==> config.mk <==
export PLATFORM = ihp-sg13g2
export DESIGN_NAME = sccb_target_flat
export DESIGN_NICKNAME = d
export VERILOG_FILES = /design/src/rtl/sccb_pkg.sv /design/src/rtl/sccb_target_if.sv /design/src/rtl/sccb_line_sync.sv /design/src/rtl/sccb_target.sv /design/src/flat_wrapper.sv
export SDC_FILE = /design/constraint.sdc
export NUM_CORES = 1
export LEC_CHECK = 0
export ABC_AREA = 0
export BUFFER_PORTS_ARGS = -buffer_cell sg13g2_buf_4
export CORE_AREA = 18 18 128 131
export CTS_BUF_LIST = sg13g2_buf_8 sg13g2_buf_16
export CTS_CLUSTER_DIAMETER = 40
export CTS_CLUSTER_SIZE = 5
export DETAILED_ROUTE_END_ITERATION = 7
export DIE_AREA = 0 0 146 149
export GPL_ROUTABILITY_DRIVEN = 0
export GPL_TIMING_DRIVEN = 0
export PLACE_DENSITY_LB_ADDON = 0.05
export RECOVER_POWER = 50
export SLEW_MARGIN = 10
export SYNTH_ARGS = -nofsm -noshare
export SYNTH_HDL_FRONTEND = slang
export SYNTH_SLANG_ARGS = --single-unit
export TNS_END_PERCENT = 30
==> constraint.sdc <==
create_clock -name clk -period 3.03 [get_ports clk]
set_clock_uncertainty 0.15 [all_clocks]
set_input_delay 0.4545 -clock clk [delete_from_list [all_inputs] [get_ports clk]]
set_output_delay 0.4545 -clock clk [all_outputs]
set_load 0.02 [all_outputs]
==> src/rtl/sccb_pkg.sv <==
// sccb_pkg: FSM state encoding and bus constants shared by the SCCB target files
package sccb_pkg;
    typedef enum logic [3:0] {
        IDLE, DEV, DEV_ACK, REG, REG_ACK, WDATA, WDATA_ACK, RDATA, RD_MACK, IGNORE
    } state_t;
    localparam logic [6:0] DEF_DEV_ADDR = 7'h30;
    localparam int         MIN_SYNC     = 2;
    localparam logic       BUS_IDLE     = 1'b1;
endpackage

==> src/rtl/sccb_target_if.sv <==
// sccb_target_if: SCCB pins plus the register-file strobe/read port of the target
interface sccb_target_if;
    logic       scl_in, sda_in, sda_oe, wr_en, busy;
    logic [7:0] wr_addr, wr_data, rd_addr, rd_data;
    modport slave (input scl_in, sda_in, rd_data, output sda_oe, wr_en, wr_addr, wr_data, rd_addr, busy);
    modport master (output scl_in, sda_in, rd_data, input sda_oe, wr_en, wr_addr, wr_data, rd_addr, busy);
endinterface

==> src/rtl/sccb_line_sync.sv <==
// sccb_line_sync: synchronizes SCL/SDA and flags SCL edges, START and STOP
module sccb_line_sync
    import sccb_pkg::*;
#(
    parameter int SYNC_STAGES = 2
) (
    input  logic clk,
    input  logic reset_n,
    input  logic scl_in,
    input  logic sda_in,
    output logic scl_rise,
    output logic scl_fall,
    output logic start,
    output logic stop,
    output logic sda
);
    localparam int N = SYNC_STAGES < MIN_SYNC ? MIN_SYNC : SYNC_STAGES;
    // bit N holds the previous synchronized sample for edge detection
    logic [N:0] scl_r, sda_r;
    always_ff @(posedge clk) begin
        if (!reset_n) begin
            scl_r <= {(N+1){BUS_IDLE}};
            sda_r <= {(N+1){BUS_IDLE}};
        end else begin
            scl_r <= {scl_r[N-1:0], scl_in};
            sda_r <= {sda_r[N-1:0], sda_in};
        end
    end
    assign sda      = sda_r[N-1];
    assign scl_rise = scl_r[N-1] & ~scl_r[N];
    assign scl_fall = ~scl_r[N-1] & scl_r[N];
    assign start    = scl_r[N-1] & scl_r[N] & sda_r[N] & ~sda_r[N-1];
    assign stop     = scl_r[N-1] & scl_r[N] & ~sda_r[N] & sda_r[N-1];
endmodule

==> src/rtl/sccb_target.sv <==
// sccb_target: SCCB responder turning OV2640-addressed bus transfers into register-file strobes
module sccb_target
    import sccb_pkg::*;
#(
    parameter logic [6:0] DEV_ADDR    = DEF_DEV_ADDR,
    parameter bit         AUTO_INC    = 1'b1,
    parameter int         SYNC_STAGES = 2
) (
    input logic          clk,
    input logic          reset_n,
    sccb_target_if.slave bus
);
    logic       scl_rise, scl_fall, start, stop, sda;
    state_t     state, state_n;
    logic [3:0] cnt, cnt_n;
    logic [7:0] shift, shift_n, ptr, ptr_n, wr_addr, wr_addr_n, wr_data, wr_data_n, rx_byte;
    logic       sda_oe, sda_oe_n, wr_en, wr_en_n, busy, busy_n;

    sccb_line_sync #(.SYNC_STAGES(SYNC_STAGES)) u_sync (
        .clk(clk), .reset_n(reset_n), .scl_in(bus.scl_in), .sda_in(bus.sda_in),
        .scl_rise(scl_rise), .scl_fall(scl_fall), .start(start), .stop(stop), .sda(sda)
    );

    assign rx_byte     = {shift[6:0], sda};
    assign bus.sda_oe  = sda_oe;
    assign bus.wr_en   = wr_en;
    assign bus.wr_addr = wr_addr;
    assign bus.wr_data = wr_data;
    assign bus.rd_addr = ptr;
    assign bus.busy    = busy;

    always_ff @(posedge clk) begin
        if (!reset_n) begin
            state   <= IDLE;
            cnt     <= '0;
            shift   <= '0;
            ptr     <= '0;
            sda_oe  <= 1'b0;
            wr_en   <= 1'b0;
            wr_addr <= '0;
            wr_data <= '0;
            busy    <= 1'b0;
        end else begin
            state   <= state_n;
            cnt     <= cnt_n;
            shift   <= shift_n;
            ptr     <= ptr_n;
            sda_oe  <= sda_oe_n;
            wr_en   <= wr_en_n;
            wr_addr <= wr_addr_n;
            wr_data <= wr_data_n;
            busy    <= busy_n;
        end
    end

    always_comb begin
        state_n   = state;
        cnt_n     = cnt;
        shift_n   = shift;
        ptr_n     = (wr_en && AUTO_INC) ? ptr + 8'd1 : ptr;
        sda_oe_n  = sda_oe;
        wr_en_n   = 1'b0;
        wr_addr_n = wr_addr;
        wr_data_n = wr_data;
        busy_n    = busy;
        if (start) begin
            state_n  = DEV;
            cnt_n    = '0;
            busy_n   = 1'b1;
            sda_oe_n = 1'b0;
        end else if (stop) begin
            state_n  = IDLE;
            cnt_n    = '0;
            busy_n   = 1'b0;
            sda_oe_n = 1'b0;
        end else begin
            case (state)
                DEV, REG, WDATA: if (scl_rise) begin
                    shift_n = rx_byte;
                    cnt_n   = cnt + 4'd1;
                    if (cnt == 4'd7) begin
                        cnt_n   = '0;
                        state_n = (state == DEV) ? ((rx_byte[7:1] == DEV_ADDR) ? DEV_ACK : IGNORE)
                                                 : ((state == REG) ? REG_ACK : WDATA_ACK);
                        if (state == REG) ptr_n = rx_byte;
                    end
                end
                // first fall after the byte drives ACK, the second releases it and moves on
                DEV_ACK, REG_ACK, WDATA_ACK: if (scl_fall) begin
                    sda_oe_n = ~sda_oe;
                    if (!sda_oe && state == WDATA_ACK) begin
                        wr_en_n   = 1'b1;
                        wr_addr_n = ptr;
                        wr_data_n = shift;
                    end
                    if (sda_oe) begin
                        state_n = (state != DEV_ACK) ? WDATA : (shift[0] ? RDATA : REG);
                        if (state == DEV_ACK && shift[0]) begin
                            shift_n  = bus.rd_data;
                            sda_oe_n = ~bus.rd_data[7];
                        end
                    end
                end
                RDATA: begin
                    if (scl_rise) cnt_n = cnt + 4'd1;
                    if (scl_fall) begin
                        if (cnt == 4'd8) begin
                            sda_oe_n = 1'b0;
                            cnt_n    = '0;
                            state_n  = RD_MACK;
                        end else begin
                            shift_n  = {shift[6:0], 1'b0};
                            sda_oe_n = ~shift[6];
                        end
                    end
                end
                // cnt==1 marks a received master ACK awaiting the reload fall
                RD_MACK: begin
                    if (scl_rise) begin
                        if (sda) state_n = IGNORE;
                        else begin
                            cnt_n = 4'd1;
                            if (AUTO_INC) ptr_n = ptr + 8'd1;
                        end
                    end
                    if (scl_fall && cnt == 4'd1) begin
                        shift_n  = bus.rd_data;
                        sda_oe_n = ~bus.rd_data[7];
                        cnt_n    = '0;
                        state_n  = RDATA;
                    end
                end
                default: ;
            endcase
        end
    end
endmodule

==> src/flat_wrapper.sv <==
// flat-port wrapper written by rule: the top's interface ports become plain ports
module sccb_target_flat import sccb_pkg::*;
#(
    parameter logic [6:0] DEV_ADDR    = DEF_DEV_ADDR,
    parameter bit         AUTO_INC    = 1'b1,
    parameter int         SYNC_STAGES = 2
)
  (clk, reset_n, bus_scl_in, bus_sda_in, bus_rd_data, bus_sda_oe, bus_wr_en, bus_wr_addr, bus_wr_data, bus_rd_addr, bus_busy);
  sccb_target_if bus_i ();
  input logic clk;
  input logic reset_n;
  input wire logic [$bits(bus_i.scl_in)-1:0] bus_scl_in;
  input wire logic [$bits(bus_i.sda_in)-1:0] bus_sda_in;
  input wire logic [$bits(bus_i.rd_data)-1:0] bus_rd_data;
  output wire logic [$bits(bus_i.sda_oe)-1:0] bus_sda_oe;
  output wire logic [$bits(bus_i.wr_en)-1:0] bus_wr_en;
  output wire logic [$bits(bus_i.wr_addr)-1:0] bus_wr_addr;
  output wire logic [$bits(bus_i.wr_data)-1:0] bus_wr_data;
  output wire logic [$bits(bus_i.rd_addr)-1:0] bus_rd_addr;
  output wire logic [$bits(bus_i.busy)-1:0] bus_busy;
  assign bus_i.scl_in = bus_scl_in;
  assign bus_i.sda_in = bus_sda_in;
  assign bus_i.rd_data = bus_rd_data;
  assign bus_sda_oe = bus_i.sda_oe;
  assign bus_wr_en = bus_i.wr_en;
  assign bus_wr_addr = bus_i.wr_addr;
  assign bus_wr_data = bus_i.wr_data;
  assign bus_rd_addr = bus_i.rd_addr;
  assign bus_busy = bus_i.busy;
  sccb_target #(.DEV_ADDR(DEV_ADDR), .AUTO_INC(AUTO_INC), .SYNC_STAGES(SYNC_STAGES)) u_core (.clk(clk), .reset_n(reset_n), .bus(bus_i));
endmodule
==> flow_metrics.py, run 1 <==
metrics = {
    "sta": {
        "maxSlewViolCount": 0,
        "fin_crit_ns": 2.04,
        "finalHoldViolations": 0,
        "setup_violations": 0,
        "worst_slew_pin_slew_ns": 0.708,
        "postLayoutSetupSlackWorst_ns": 0.990,
        "max_freq_mhz": 490,
        "fin_crit_sh": 0.673,
        "relSlewSlack": 0.718,
        "rsz0062_at_grt": "false",
        "timing.setup.tns_ns": 0,
        "fanout_violations": 0,
    },
    "clocking": {
        "root_buffer": "buf_8",
        "cts_hold_buffers": 0,
        "cts_setup_buffers": 0,
        "cts_resized": 0,
        "clkLatencyLatePin_ns": 0.18,
        "cts_tree": "built",
        "cts.htree.levels": 3,
        "clock_sinks": 49,
        "path_clk_slew_ns": 0.03,
        "cts-buffers-inserted": 9,
        "cts_buffer_depth": 2,
    },
    "detailed_routing": {
        "ant_nets": 0,
        "vias": 2719,
        "via_per_inst": 5.83,
        "drt-wirelength-per-cell_um": 23.2,
        "dr.pass1.iters": 5,
        "drt_iter0_markers": 172,
        "drc_errors": 0,
        "routed_wl_mm": 10.8,
    },
    "grt": {
        "grt_overflow": 0,
        "grt_pass1_vias": 2704,
        "grt_antenna_before_repair": 0,
        "grt_max_degree": 9,
        "grt_usage": 0.0720,
        "grt_first_pass_wirelength_mm": 17.4,
    },
    "worst_setup_path": {
        "worst_r2r_endpoint": "u_core.shift[0]",
        "end_kind": "flop",
        "rrSetupSlack_ns": 0.99,
        "start_kind": "flop",
        "cp.required_ns": 2.93,
        "timing.rr.start": "u_core.state[3]",
        "arrival_ns": 1.94,
        "crit_fanout": 8,
        "critical_path_class": "reg -> reg",
        "reg2reg_depth": 10,
    },
    "placement": {
        "dp_slack_ns": 1.03,
        "dpl.hpwl_mm": 8.43,
        "port_buffers": 38,
    },
    "worst_hold_path": {
        "hold_path_end": "u_core.u_sync.sda_r[1]",
        "hold_depth": 1,
        "hp-class": "reg -> reg",
        "worstHoldStart": "u_core.u_sync.sda_r[0]",
    },
    "synth": {
        "ys_types": 36,
        "synth_top_area_share": 0.455,
        "synth_area_leaders": "dfrbpq_1, nand2b_1, a21oi_1, nand2_1, o21ai_1",
        "synth_common_cells": "dfrbpq_1, nand2_1, nand2b_1, a21oi_1, nor2_1",
        "synthFlopType": "dfrbpq_1",
        "yosysMostFrequentCell": "dfrbpq_1",
        "syn_area_per_cell_um2": 15.1,
        "synth_warnings": 1,
        "synth_top_area_cell": "dfrbpq_1",
        "syn_inst": 349,
        "synth_area_um2": 5280,
        "ys_ff_latch": 49,
        "ys_seq_area_frac": 0.455,
    },
    "floorplanning": {
        "start_util": 0.440,
        "rows": 29,
        "dieHeight_um": 149,
        "die_x_um": 146,
        "pin_count": 39,
        "core_region_area_um2": 12000,
        "taps": 0,
        "die_area_um2": 21800,
    },
    "power_and_ir_drop": {
        "p_per_area_nw_per_um2": 307,
        "p_leak_uw": 0.372,
        "ir_worst_vdd_uv": 9620,
        "power_uw": 1930,
    },
    "finish": {
        "drive_gt1_frac": 0.0687,
        "fin_nets": 473,
        "syn2layout_area_growth_pct": 19.5,
        "antenna_cells": 0,
    },
    "flow_run": {
        "cap_violations": 0,
    },
    "outcome": {
        "status": "finished, final reports clean",
    },
}
critical path: stages, from the launching register on:
cell,delay (ns)
dfrbpq_1,0.20
buf_4,0.11
buf_1,0.16
nand2b_1,0.18
o21ai_1,0.07
a221oi_1,0.11
nor4_2,0.43
buf_8,0.18
buf_1,0.15
nor2_1,0.08
nor3_2,0.09
where the power goes:
part           internal (uW)  switching, uW
clock network            226            173
logic                    268            306
registers                926           34.8
total                   1420            515
layout make-up:
cell class | count | area, um^2
sequential | 49 | 2400
multi-input combinational | 271 | 2630
timing repair buffer | 53 | 457
tie | 49 | 356
inverter | 11 | 59.9
fill | 739 | 5690
clock inverter | 7 | 38.1
buffer | 17 | 151
clock buffer | 9 | 212
stage by stage:
step	hold WS, ns	util	area, um^2	cells
floorplan	0.103	-	5620	397
global placement	0.104	0.515	6180	435
detailed placement	0.110	0.524	6290	450
CTS	0.118	0.545	6540	466
global route	0.131	0.526	6310	466
finish	0.114	0.526	6310	466
worst max-delay path by stage:
stage	from	endpoint	slack [ns]	cells after the start
final	u_core.state[3]	u_core.shift[0]	0.99	10
after global routing	u_core.state[2]	u_core.bus.wr_addr[4]	0.74	8
after CTS	u_core.state[3]	u_core.shift[0]	1.02	10
after detailed placement	u_core.state[3]	u_core.shift[7]	1.03	10
after global placement	u_core.u_sync.scl_r[1]	u_core.shift[7]	1.34	7
after floorplan	u_core.u_sync.scl_r[1]	u_core.shift[7]	1.63	7
state kept, by name (all words and copies together) (netlist names):
register and cells:
u_core.bus.sda_oe 1, u_core.u_sync.sda_r 3, u_core.bus.wr_addr 8, u_core.shift 8, u_core.bus.busy 1, u_core.u_sync.scl_r 3
u_core.state 4, u_core.bus.wr_data 8, u_core.bus.rd_addr 8, u_core.bus.wr_en 1, u_core.cnt 4
placed cells by master, fill, tap and decap left out, types with 5 or more instances in the layout:
cell type,synthesis,final
buf_1,11,56
dfrbpq_1,49,49
tiehi,1,49
nand2_1,42,42
nand2b_1,40,40
a21oi_1,39,39
nor2_1,22,22
o21ai_1,21,21
inv_1,11,18
nor3_1,16,16
buf_4,1,11
buf_8,1,10
nor2b_1,9,9
mux2_1,9,9
nand3_1,8,8
or2_1,8,8
and2_1,7,7
a21o_1,7,7
a22oi_1,6,6
xnor2_1,5,5
layer usage:
layer / routed length [um] / global-route usage / vias up
Metal1: - / - / 1414
Metal2: 5850 / 0.195 / 1233
Metal3: 4560 / 0.105 / 72
Metal4: 418 / 0 / 0
Metal5: 0 / 0 / -
cell families (layout without fill, tap and decap cells):
family	count (synthesis)	after routing	share of synthesized area
AOI/OAI and AO/OA	78	78	0.146
xor gates and xnor gates	6	6	0.0165
buffers and inverters	28	97	0.0406
DFF	49	49	0.455
muxes	9	9	0.0310
other	1	49	0.00138
and+or+nand+nor	178	178	0.310
No activity file was read; power rests on OpenSTA's default activity.
==> inputs of run 2 (changes only) <==
clock period = 1.8 ns   (was 3.03 ns; I/O delays follow)
==> run 2 against run 1 <==
Net effect: sequential share of layout area decreased by 0.43 points; maximum frequency grew 21%; clock power rose by 67%; largest cell class unchanged; highest routed layer unchanged; non-clock buffer count up 3; critical path type unchanged; die area did not move; first-iteration DRC count shrank 6.4%; core utilization rose by 0.60 points.
==> flow_metrics.py, run 2 (synthesis results as in run 1) <==
metrics = {
    "outcome": {
        "status": "finished, final reports clean",
    },
    "detailed_routing": {
        "drc_errors": 0,
        "vias": 2720,
        "dr.pass1.iters": 4,
        "wl_metal4_um": 456,
        "ant_nets": 0,
        "via_per_inst": 5.80,
        "routed_wl_mm": 10.9,
        "drt-wirelength-per-cell_um": 23.3,
        "drt_iter0_markers": 161,
        "wl_metal3_mm": 4.57,
        "metal2_length_mm": 5.91,
    },
    "clocking": {
        "cts_hold_buffers": 0,
        "cts.htree.levels": 3,
        "cts_tree": "built",
        "clkLatencyLatePin_ns": 0.18,
        "cts_buffer_depth": 2,
        "clock_sinks": 49,
        "path_clk_slew_ns": 0.03,
        "cts-buffers-inserted": 9,
        "root_buffer": "buf_8",
    },
    "power_and_ir_drop": {
        "p_leak_uw": 0.369,
        "p_per_area_nw_per_um2": 516,
        "ir_worst_vdd_uv": 16100,
    },
    "worst_setup_path": {
        "crit_fanout": 8,
        "cp_cell_sequence": "nand2b_1 > buf_2 > buf_1 > o21ai_1 > a221oi_1 > buf_1 > nand2b_1 > o21ai_1 > mux2_1",
        "end_kind": "flop",
        "arrival_ns": 1.59,
        "critical_path_class": "reg -> reg",
        "cpLargestDelayFamily": "compound AO/OA/AOI/OAI gates",
        "cp_slowest_stage_delay_ns": 0.25,
        "slowest_stage": "a221oi_1",
        "path_buf_inv": 3,
        "start_kind": "flop",
        "cp.required_ns": 1.70,
    },
    "finish": {
        "syn2layout_area_growth_pct": 20.9,
        "layout_common_cells": "dfrbpq_1, tiehi, buf_1",
        "fin_nets": 476,
        "utilization": 0.532,
        "drive_gt1_frac": 0.100,
        "antenna_cells": 0,
        "final_cell_area_um2": 6380,
    },
    "floorplanning": {
        "taps": 0,
        "core_region_area_um2": 12000,
        "die_area_um2": 21800,
        "start_util": 0.440,
        "dieHeight_um": 149,
        "pin_count": 39,
        "rows": 29,
        "die_x_um": 146,
    },
    "sta": {
        "max_freq_mhz": 593,
        "relSlewSlack": 0.846,
        "finalHoldViolations": 0,
        "worst_slew_pin_slew_ns": 0.387,
        "fin_crit_sh": 0.937,
        "setup_violations": 0,
        "rsz0062_at_grt": "false",
        "maxSlewViolCount": 0,
        "fin_crit_ns": 1.69,
        "holdWs_ns": 0.105,
        "timing.setup.tns_ns": 0,
        "postLayoutSetupSlackWorst_ns": 0.113,
        "fanout_violations": 0,
    },
    "placement": {
        "dpl.hpwl_mm": 8.43,
        "placedInstanceArea_um2": 6290,
        "dp_slack_ns": -0.200,
        "port_buffers": 38,
    },
    "grt": {
        "grt_usage": 0.0721,
        "grt_antenna_before_repair": 0,
        "grt_max_degree": 9,
        "grt_pass1_vias": 2712,
        "grt_first_pass_wirelength_mm": 17.4,
        "grt_overflow": 0,
    },
    "flow_run": {
        "cap_violations": 0,
    },
    "worst_hold_path": {
        "hp-class": "in -> reg",
    },
}
## run 2: cell count changes in the layout (fill, tap and decap cells not counted), sizes merged
cell | before | now
buf | 79 | 82
## run 2: worst paths after layout
| check | startpoint | endpoint | slack (ns) | depth (start not counted) |
|---|---|---|---|---|
| setup / recovery | u_core.u_sync.scl_r[2] | u_core.state[0] | 0.11 | 9 |
| hold / removal | bus_sda_in | u_core.u_sync.sda_r[0] | 0.10 | 2 |
| setup reg to reg | u_core.u_sync.scl_r[2] | u_core.state[0] | 0.11 | 9 |
| hold reg to reg | u_core.u_sync.sda_r[0] | u_core.u_sync.sda_r[1] | 0.11 | 1 |
## run 2: routing by layer
metal,up-vias,share of wire,GRT usage
Metal5,-,0,0
Metal4,0,0.042,0
Metal2,1213,0.54,0.195
Metal1,1422,-,-
Metal3,85,0.42,0.106
## run 2: area by class of cell
class                           instances  area [um^2]
Fill cell                             732         5620
Multi-Input combinational cell        271         2660
Sequential cell                        49         2400
Timing Repair Buffer                   57          501
Tie cell                               49          356
Clock buffer                            9          212
Buffer                                 16          149
Inverter                               11         59.9
Clock inverter                          7         38.1
## run 2: repair_timing
item	CTS	global route
setup buffers	1	3
resized for setup	2	9
setup endpoints to repair	16	37
cloned	0	0
pin swaps	1	4
## run 2: per-stage QoR
| step | power (uW) | cells |
|---|---|---|
| detailed placement | 2590 | 450 |
| floorplan | 2360 | 397 |
| global placement | 2550 | 435 |
| global route | 3470 | 469 |
| CTS | 3270 | 467 |
| finish | 3290 | 469 |
## run 2: where the power goes
part / internal [uW] / switching [uW]
logic: 479 / 526
clock network: 380 / 288
registers: 1560 / 60.0
total: 2420 / 874
## run 2: worst reg2reg max path, stage delays in order, from the launching register on
cell	delay [ns]
dfrbpq_1	0.21
nand2b_1	0.08
buf_2	0.08
buf_1	0.19
o21ai_1	0.09
a221oi_1	0.25
buf_1	0.15
nand2b_1	0.12
o21ai_1	0.11
mux2_1	0.14
==> inputs of run 3 (changes only) <==
ABC_AREA = 1   (was 0)
CORE_AREA = 18 18 119 122   (was 18 18 128 131)
DIE_AREA = 0 0 137 140   (was 0 0 146 149)
REMOVE_ABC_BUFFERS = 1   (was default)
==> run 3 against run 2 <==
Net effect: synthesized cell count is 5.2% higher; register-to-register slack better by 0.03 ns; sequential cell count stayed put; non-clock buffer count is 11 lower.
==> flow_metrics.py, run 3 <==
metrics = {
    "outcome": {
        "status": "finished, final reports clean",
    },
    "detailed_routing": {
        "wl_metal3_mm": 4.24,
        "wl_metal4_um": 489,
        "drt_iter0_markers": 174,
        "vias": 2604,
        "dr.pass1.iters": 4,
        "metal2_length_mm": 5.17,
        "ant_nets": 0,
        "drt-wirelength-per-cell_um": 20.6,
        "via_per_inst": 5.41,
        "routed_wl_mm": 9.90,
        "drc_errors": 0,
    },
    "synth": {
        "synth_area_um2": 5110,
        "synth_common_cells": "dfrbpq_1, inv_1, nand2_1, a21oi_1, nand3_1",
        "synth_warnings": 1,
        "synth_top_area_share": 0.470,
        "synthFlopType": "dfrbpq_1",
        "ys_types": 30,
        "syn_inst": 367,
        "ys_seq_area_frac": 0.470,
        "synth_top_area_cell": "dfrbpq_1",
        "synth_area_leaders": "dfrbpq_1, a21oi_1, nand2_1, nor2_2, nand3_1",
        "ys_ff_latch": 49,
        "yosysMostFrequentCell": "dfrbpq_1",
        "syn_area_per_cell_um2": 13.9,
    },
    "finish": {
        "layout_common_cells": "inv_1, dfrbpq_1, tiehi",
        "syn2layout_area_growth_pct": 20.2,
        "layout_commonest_cell": "inv_1",
        "drive_gt1_frac": 0.127,
        "fin_nets": 488,
        "fill_cells": 605,
        "antenna_cells": 0,
    },
    "grt": {
        "grt_pass1_vias": 2514,
        "grt_first_pass_wirelength_mm": 15.9,
        "grt_overflow": 0,
        "grt_antenna_before_repair": 0,
        "grt_usage": 0.0736,
        "grt_max_degree": 9,
    },
    "worst_setup_path": {
        "crit_path_frequent_cell": "nand2_1",
        "cpLargestDelayFamily": "simple AND/OR/NAND/NOR gates",
        "worst_r2r_endpoint": "u_core.state[1]",
        "path_buf_inv": 4,
        "start_kind": "flop",
        "cp.required_ns": 1.72,
        "critical_path_class": "reg -> reg",
        "crit_fanout": 8,
        "end_kind": "flop",
        "slowest_stage": "dfrbpq_1",
        "reg2reg_depth": 12,
        "cp_cell_sequence": "nor2_2 > nand2_1 > inv_1 > nand2_1 > nand2_1 > nor2_2 > buf_2 > nand3_1 > buf_4 > inv_1 > nand3_1 > and2_1",
        "critPathCapture": "u_core.state[1]",
        "cp.depth": 12,
        "setup.worst_path.start": "u_core.state[3]",
        "timing.rr.start": "u_core.state[3]",
        "arrival_ns": 1.57,
        "cp_slowest_stage_delay_ns": 0.26,
        "rrSetupSlack_ns": 0.15,
    },
    "sta": {
        "maxSlewViolCount": 0,
        "fin_crit_sh": 0.919,
        "fin_crit_ns": 1.65,
        "max_freq_mhz": 604,
        "fanout_violations": 0,
        "rsz0062_at_grt": "false",
        "worst_slew_pin_slew_ns": 0.393,
        "postLayoutSetupSlackWorst_ns": 0.145,
        "finalHoldViolations": 0,
        "relSlewSlack": 0.843,
        "setup_violations": 0,
    },
    "power_and_ir_drop": {
        "p_per_area_nw_per_um2": 483,
        "ir_worst_vdd_uv": 4390,
        "power_uw": 2970,
        "p_leak_uw": 0.273,
    },
    "clocking": {
        "cts_tree": "built",
        "path_clk_slew_ns": 0.03,
        "root_buffer": "buf_8",
        "cts_buffer_depth": 2,
        "cts-buffers-inserted": 9,
        "clock_sinks": 49,
        "clkLatencyLatePin_ns": 0.18,
        "cts.htree.levels": 3,
        "cts_hold_buffers": 0,
    },
    "worst_hold_path": {
        "hp-class": "in -> reg",
    },
    "floorplanning": {
        "die_x_um": 137,
        "dieHeight_um": 140,
        "pin_count": 39,
        "taps": 0,
        "die_area_um2": 19200,
        "core_region_area_um2": 10200,
        "rows": 27,
        "start_util": 0.499,
    },
    "flow_run": {
        "cap_violations": 0,
    },
    "placement": {
        "dpl.hpwl_mm": 7.73,
        "port_buffers": 38,
        "dp_slack_ns": -0.00453,
    },
}
run 3: worst min-delay path by stage:
| stage | end | slack (ns) | cells past startpoint | startpoint |
|---|---|---|---|---|
| 6_report | u_core.u_sync.sda_r[0] | 0.10 | 2 | bus_sda_in |
| 5_1_grt | u_core.u_sync.scl_r[0] | 0.09 | 2 | bus_scl_in |
| 4_1_cts | u_core.u_sync.sda_r[0] | 0.09 | 2 | bus_sda_in |
| 3_5_place_dp | u_core.u_sync.sda_r[1] | 0.11 | 1 | u_core.u_sync.sda_r[0] |
| 3_3_place_gp | u_core.u_sync.sda_r[1] | 0.11 | 1 | u_core.u_sync.sda_r[0] |
| 2_1_floorplan | u_core.u_sync.scl_r[1] | 0.10 | 1 | u_core.u_sync.scl_r[0] |
run 3: routing by layer:
layer	track usage	share of wire	up-vias
Metal1	-	-	1410
Metal2	0.199	0.52	1118
Metal4	0	0.049	0
Metal3	0.108	0.43	76
Metal5	0	0	-
run 3: final cells by class:
type / count / area, um^2 / share of cell area
sequential: 49 / 2400 / 0.391
multi-input combinational: 253 / 2300 / 0.374
timing repair buffer: 62 / 541 / 0.0880
tie: 49 / 356 / 0.0579
inverter: 52 / 299 / 0.0487
clock buffer: 9 / 212 / 0.0346
clock inverter: 7 / 38.1 / 0.00620
run 3: metrics by stage:
step                std cells   util  hold WS, ns  TNS (ns)  area, um^2
CTS                       477  0.615       0.0922         0        6290
global route              481  0.600       0.0870         0        6140
detailed placement        459  0.589        0.113  -0.00690        6030
floorplan                 403      -        0.102         0        5350
global placement          441  0.576        0.106     -6.83        5900
finish                    481  0.600        0.102         0        6140
run 3: cells by family (layout without fill, tap and decap cells):
family | Yosys count | after routing | share of synthesized area
AO/OA/AOI/OAI | 81 | 81 | 0.151
other | 1 | 49 | 0.00142
buffers and inverters | 64 | 130 | 0.0806
XOR/XNOR | 3 | 3 | 0.00852
flip-flops | 49 | 49 | 0.470
AND/OR/NAND/NOR | 169 | 169 | 0.289
run 3: power by group:
group | internal (uW) | total [uW] | switching (uW)
logic | 254 | 658 | 404
registers | 1570 | 1640 | 70.4
clock network | 380 | 665 | 285
total | 2210 | 2970 | 760
run 3: timing repair:
action / CTS / global route
setup buffers: 2 / 4
pin swaps: 1 / 3
setup endpoints to repair: 2 / 13
resized for setup: 0 / 4
cloned: 0 / 0
